`config.mk`:
```
export PLATFORM = asap7
export DESIGN_NAME = pulse_param_loader
export DESIGN_NICKNAME = d
export VERILOG_FILES = /design/src/rtl/pulse_param_loader.sv
export SDC_FILE = /design/constraint.sdc
export NUM_CORES = 1
export LEC_CHECK = 0
export BUFFER_PORTS_ARGS = -buffer_cell BUFx2_ASAP7_75t_R
export CORE_MARGIN = 2
export CORE_UTILIZATION = 51
export CORNER = BC
export CTS_BUF_LIST = BUFx8_ASAP7_75t_R
export CTS_CLUSTER_DIAMETER = 20
export CTS_CLUSTER_SIZE = 25
export DETAILED_ROUTE_END_ITERATION = 16
export GPL_TIMING_DRIVEN = 0
export PLACE_DENSITY = 0.69
export SLEW_MARGIN = 20
export SYNTH_ARGS = -nofsm -noshare
export SYNTH_HDL_FRONTEND = slang
export SYNTH_SLANG_ARGS = --single-unit
```
`constraint.sdc`:
```
# times in ps, capacitances in fF
create_clock -name clk -period 290 [get_ports clk]
set_clock_uncertainty 10 [all_clocks]
set_input_delay 14.5 -clock clk [delete_from_list [all_inputs] [get_ports clk]]
set_output_delay 14.5 -clock clk [all_outputs]
set_load 2 [all_outputs]
```
`src/rtl/pulse_param_loader.sv`:
```
// Pulse-sequence parameter loader: parses framed UART writes into a shadow
// register set and commits the whole set to the active outputs at a period boundary.
module pulse_param_loader #(
   parameter int TIMEOUT_CYCLES = 500000
) (
   input  logic        clk,
   input  logic        reset,
   input  logic [7:0]  rx_byte,
   input  logic        rx_valid,
   input  logic        period_start,
   output logic [31:0] per,
   output logic [15:0] p1wid,
   output logic [15:0] del,
   output logic [15:0] p2wid,
   output logic [7:0]  nut_w,
   output logic [15:0] nut_d,
   output logic [7:0]  cp,
   output logic [7:0]  p_bl,
   output logic [15:0] p_bl_off,
   output logic        bl,
   output logic        load_strobe,
   output logic        pending,
   output logic        cmd_ok,
   output logic        cmd_err
);

   localparam int NF = 10;
   localparam int GW = $clog2(TIMEOUT_CYCLES + 1);
   localparam logic [7:0] SYNC = 8'hA5;

   function automatic int field_width(input int i);
      case (i)
         0:          return 32;
         4, 6, 7:    return 8;
         9:          return 1;
         default:    return 16;
      endcase
   endfunction

   function automatic int field_offset(input int i);
      int sum = 0;
      for (int k = 0; k < i; k++) sum += field_width(k);
      return sum;
   endfunction

   function automatic logic [31:0] field_default(input int i);
      case (i)
         0:       return 32'd4000;
         1:       return 32'd30;
         2:       return 32'd200;
         3:       return 32'd60;
         6:       return 32'd1;
         7:       return 32'd50;
         8:       return 32'd100;
         9:       return 32'd1;
         default: return 32'd0;
      endcase
   endfunction

   function automatic logic [2:0] byte_len(input logic [3:0] a);
      case (a)
         4'd0:                   return 3'd4;
         4'd4, 4'd6, 4'd7, 4'd9: return 3'd1;
         default:                return 3'd2;
      endcase
   endfunction

   localparam int TOTAL = field_offset(NF);

   typedef enum logic [1:0] {IDLE, ADDR, DATA, CHK} state_t;

   state_t           state_reg, state_next;
   logic [3:0]       addr_reg;
   logic [2:0]       cnt_reg;
   logic [31:0]      asm_reg;
   logic [7:0]       xor_reg;
   logic [GW-1:0]    gap_reg;
   logic [TOTAL-1:0] shadow_reg;
   logic [TOTAL-1:0] active_reg;
   logic             pending_reg, load_strobe_reg, cmd_ok_reg, cmd_err_reg;
   logic             timeout, frame_ok, frame_err, commit;

   always_ff @(posedge clk) begin
      if (reset) state_reg <= IDLE;
      else       state_reg <= state_next;
   end

   assign timeout = (state_reg != IDLE) && !rx_valid && (gap_reg == GW'(TIMEOUT_CYCLES - 1));

   always_comb begin
      state_next = state_reg;
      case (state_reg)
         IDLE: if (rx_valid && rx_byte == SYNC) state_next = ADDR;
         ADDR: if (rx_valid) state_next = (rx_byte > 8'd9) ? IDLE : DATA;
         DATA: if (rx_valid && cnt_reg == 3'd1) state_next = CHK;
         CHK:  if (rx_valid) state_next = IDLE;
         default: state_next = IDLE;
      endcase
      if (timeout) state_next = IDLE;
   end

   // Timeout only fires on a cycle without rx_valid, so ok and err are exclusive.
   always_comb begin
      frame_ok  = (state_reg == CHK) && rx_valid && (rx_byte == xor_reg);
      frame_err = ((state_reg == ADDR) && rx_valid && (rx_byte > 8'd9))
               || ((state_reg == CHK) && rx_valid && (rx_byte != xor_reg))
               || timeout;
   end

   assign commit = period_start && pending_reg;

   always_ff @(posedge clk) begin
      if (reset) begin
         addr_reg        <= '0;
         cnt_reg         <= '0;
         asm_reg         <= '0;
         xor_reg         <= '0;
         gap_reg         <= '0;
         pending_reg     <= 1'b0;
         load_strobe_reg <= 1'b0;
         cmd_ok_reg      <= 1'b0;
         cmd_err_reg     <= 1'b0;
      end else begin
         if (state_reg == IDLE || rx_valid) gap_reg <= '0;
         else                               gap_reg <= gap_reg + GW'(1);
         if (rx_valid && state_reg == ADDR) begin
            addr_reg <= rx_byte[3:0];
            cnt_reg  <= byte_len(rx_byte[3:0]);
            asm_reg  <= '0;
            xor_reg  <= rx_byte;
         end else if (rx_valid && state_reg == DATA) begin
            asm_reg <= {asm_reg[23:0], rx_byte};
            xor_reg <= xor_reg ^ rx_byte;
            cnt_reg <= cnt_reg - 3'd1;
         end
         // A write landing on the commit cycle keeps pending set for the next period.
         if (frame_ok)    pending_reg <= 1'b1;
         else if (commit) pending_reg <= 1'b0;
         load_strobe_reg <= commit;
         cmd_ok_reg      <= frame_ok;
         cmd_err_reg     <= frame_err;
      end
   end

   genvar gi;
   generate
      for (gi = 0; gi < NF; gi++) begin : g_field
         localparam int          W = field_width(gi);
         localparam int          O = field_offset(gi);
         localparam logic [31:0] D = field_default(gi);
         always_ff @(posedge clk) begin
            if (reset) begin
               shadow_reg[O +: W] <= D[W-1:0];
               active_reg[O +: W] <= D[W-1:0];
            end else begin
               if (frame_ok && addr_reg == 4'(gi)) shadow_reg[O +: W] <= asm_reg[W-1:0];
               if (commit) active_reg[O +: W] <= shadow_reg[O +: W];
            end
         end
      end
   endgenerate

   assign per         = active_reg[field_offset(0) +: 32];
   assign p1wid       = active_reg[field_offset(1) +: 16];
   assign del         = active_reg[field_offset(2) +: 16];
   assign p2wid       = active_reg[field_offset(3) +: 16];
   assign nut_w       = active_reg[field_offset(4) +: 8];
   assign nut_d       = active_reg[field_offset(5) +: 16];
   assign cp          = active_reg[field_offset(6) +: 8];
   assign p_bl        = active_reg[field_offset(7) +: 8];
   assign p_bl_off    = active_reg[field_offset(8) +: 16];
   assign bl          = active_reg[field_offset(9)];
   assign load_strobe = load_strobe_reg;
   assign pending     = pending_reg;
   assign cmd_ok      = cmd_ok_reg;
   assign cmd_err     = cmd_err_reg;

endmodule

```
==> summary.md <==
| Metric | Value |
|---|---|
| Mapped Nets | 1634 |
| Hold Violations, Final | 0 |
| Die width | between 20 and 25 um |
| Detailed-route via count | 14600 |
| Hold WC Path Type | in2reg |
| Hold path depth | 5 |
| Wire per inst | 2.45 um |
| RSZ-0062 raised after global routing | false |
| I/O Buffers | 144 |
| Pint | between 2 and 2.5 mW |
| Num CTS Buffers | 17 |
| Mapped Area | ~210 um^2 |
| Clk Latency, worst-skew pair | roughly 65 ps |
| Synth warnings | 1 |
| Post-Place Cells | between 1500 and 2000 |
| Setup violators final | 0 |
| CP Class | reg2out |
| Top Layer Used | M5 |
| Number of remaining DRC errors | 0 |
| Switch share | 0.222 |
| Status | finished, final reports clean |
| Sequential cell area fraction in the yosys report | 0.476 |
| Period utilization | 0.889 |
| Antenna-violating nets left | 0 |
| Fraction of layout cells with a size suffix above 1 | 0.363 |
| Commonest non-fill, non-tap cell in the layout | DFFHQNx1 |
| Hold_sp | rx_byte[5] |
| DR WL M4 | 472 um |
| Max VDD drop | between 4 and 5 mV |
| Maxcap violations | 0 |
| Number of global-route vias before repair | 12800 |
| F_max | 3880 MHz |
| Grt ovf | 0 |
| Average size of a mapped cell | approximately 0.13 um^2 |
| Post CTS Setup Buffer Count | 0 |
| Sequential share of power | 0.665 |
| CP required | 266 ps |
| Hpwl dp | ~3500 um |
| Comb power frac | 0.032 |
| First-pass GRT wire length | 7170 um |
| P&R area growth vs syn | 9.77% |
| Leakage | approximately 170 nW |
| Slew @ Worst Pin | between 60 and 70 ps |
| Die height | 24.4 um |
| Post-CTS Hold Buffers | 38 |
| Die footprint | a little under 600 um^2 |
| Clk sinks | 346 |
| Reg2reg end | shadow_reg[5] |
| Layout Cells excl Fill | 1971 |
| CTS max path bufs | 3 |
| Worst setup EP type | output pin |
| Mapped Cells | 1622 |
| Setup crit start kind | flop |
| Power per standard cell area | 11500 nW/um^2 |
| Root buffer cell | BUFx8 |
| Final GP Congestion | 0.572 |
| Global-route usage over all layers | 0.0935 |
| Placed Area | around 230 um^2 |
| CORE AREA | ~410 um^2 |
| Placement Rows | 74 |
| Max reg flops | around 140 |
| Crit path time final | 258 ps |
| Crit Path Max Fanout | 10 |
| DRT M2 WL | 1950 um |
| R2R Setup Slk | 33 ps |
| Synth unique cells | 28 |
| Sum Neg Setup Slack | 0 ps |
| # resized after CTS | 0 |
| IO Count | roughly 150 |
| Pin count of the biggest net entering global routing | 26 |
| Slew Limit Fails | 0 |
| CTS tree | built |
| Initial DRT Pass Iterations | 4 |
| Psw | 0.596 mW |
| Most frequent cells in the layout | DFFHQNx1, BUFx2, NAND2x1, INVx1, OA211x2 |
| Clk slew on worst S/H paths | 22 ps |
| WL M3 | 2300 um |
| Layout Nets | 1836 |
| Worst R2R Path Depth | 8 |
| Hold endpoint | xor_reg[5] |
| Antenna diodes | 0 |
| Critical path arrival | 233 ps |
| Post-Route WL | 4830 um |
| Max H-tree Level | 1 |
| Vias per cell | 7.42 |
| Slew margin rel. | 0.800 |
| Clk pwr share | 0.303 |
| Initial core utilization | 0.522 |
| RR Startpoint | xor_reg[7] |
| Post-layout instance area | around 230 um^2 |
| #FFs+latches synth | 346 |
| Drt first-iter violations | 367 |
| Fin Hold WS | 3.74 ps |
| Power, Total | 2.68 mW |
worst max-delay path, cell delays in order (launching register included):
cell      delay [ps]
DFFHQNx1          43
INVx1             11
BUFx2             28
BUFx2             31
BUFx2             29
BUFx2             21
layout make-up:
cell class	instances	area (um^2)
buffer	144	11.4
fill	2189	173
inverter	271	11.9
clock inverter	1	0.0729
multi-input combinational	861	87.7
timing repair buffer	183	13.3
tap	148	4.32
sequential	346	101
clock buffer	17	2.97
power by group through the flow:
stage	Clock (mW)	Combinational [mW]	Sequential (mW)
2_1_floorplan	0	0.0600	1.86
3_3_place_gp	0	0.0754	1.86
3_5_place_dp	0	0.0760	1.86
4_1_cts	0.812	0.0853	1.79
5_1_grt	0.855	0.0895	1.78
6_report	0.811	0.0860	1.78
per-stage QoR:
step           setup WS (ps)  utilization
3_5_place_dp            37.1        0.559
2_1_floorplan           54.2            -
4_1_cts                 31.3        0.573
6_report                32.2        0.573
5_1_grt                 23.4        0.573
3_3_place_gp            38.5        0.559
cells by family (layout without fill, tap and decap cells):
family          Yosys count  count (layout)  share of synthesized area
flops                   346             346                      0.476
xor+xnor                 19              19                     0.0149
compound gates          456             456                      0.229
simple gates            386             386                      0.170
buf+inv                 415             616                      0.110
routing by layer:
layer,GRT usage,up-vias
M7,0,-
M1,-,5708
M4,0.0212,120
M5,0.0122,0
M6,0,0
M3,0.188,836
M2,0.232,7965
worst max-delay path by stage:
stage               start              to  slack [ps]
5_1_grt           pending         pending          23
4_1_cts           pending         pending          31
3_3_place_gp   xor_reg[7]  shadow_reg[24]          39
3_5_place_dp   xor_reg[7]  shadow_reg[24]          37
2_1_floorplan  xor_reg[7]  shadow_reg[50]          54
6_report          pending         pending          32
synthesized netlist by cell type:
master / n / area [um^2]
OA211x2: 264 / 30.8
AND5x2: 8 / 2.33
OA31x2: 1 / 0.219
AO221x1: 1 / 0.146
OR5x1: 9 / 1.05
AOI21x1: 6 / 0.700
BUFx6f: 9 / 1.31
AND5x1: 2 / 0.233
XNOR2x1: 2 / 0.350
AO21x1: 169 / 14.8
XOR2x1: 6 / 1.05
XOR2x2: 4 / 0.642
AND2x2: 19 / 1.66
OAI21x1: 6 / 0.700
XNOR2x2: 7 / 1.12
DFFHQNx1: 346 / 101
OR4x1: 9 / 0.919
NOR2x1: 6 / 0.525
OR3x1: 14 / 1.22
AND4x1: 12 / 1.22
BUFx2: 117 / 8.53
AOI211x1: 3 / 0.525
OA21x2: 6 / 0.612
AND3x1: 27 / 2.36
BUFx3: 18 / 1.57
OR2x2: 8 / 0.700
NAND2x1: 272 / 23.8
INVx1: 271 / 11.9
No activity file was read; power rests on OpenSTA's default activity.
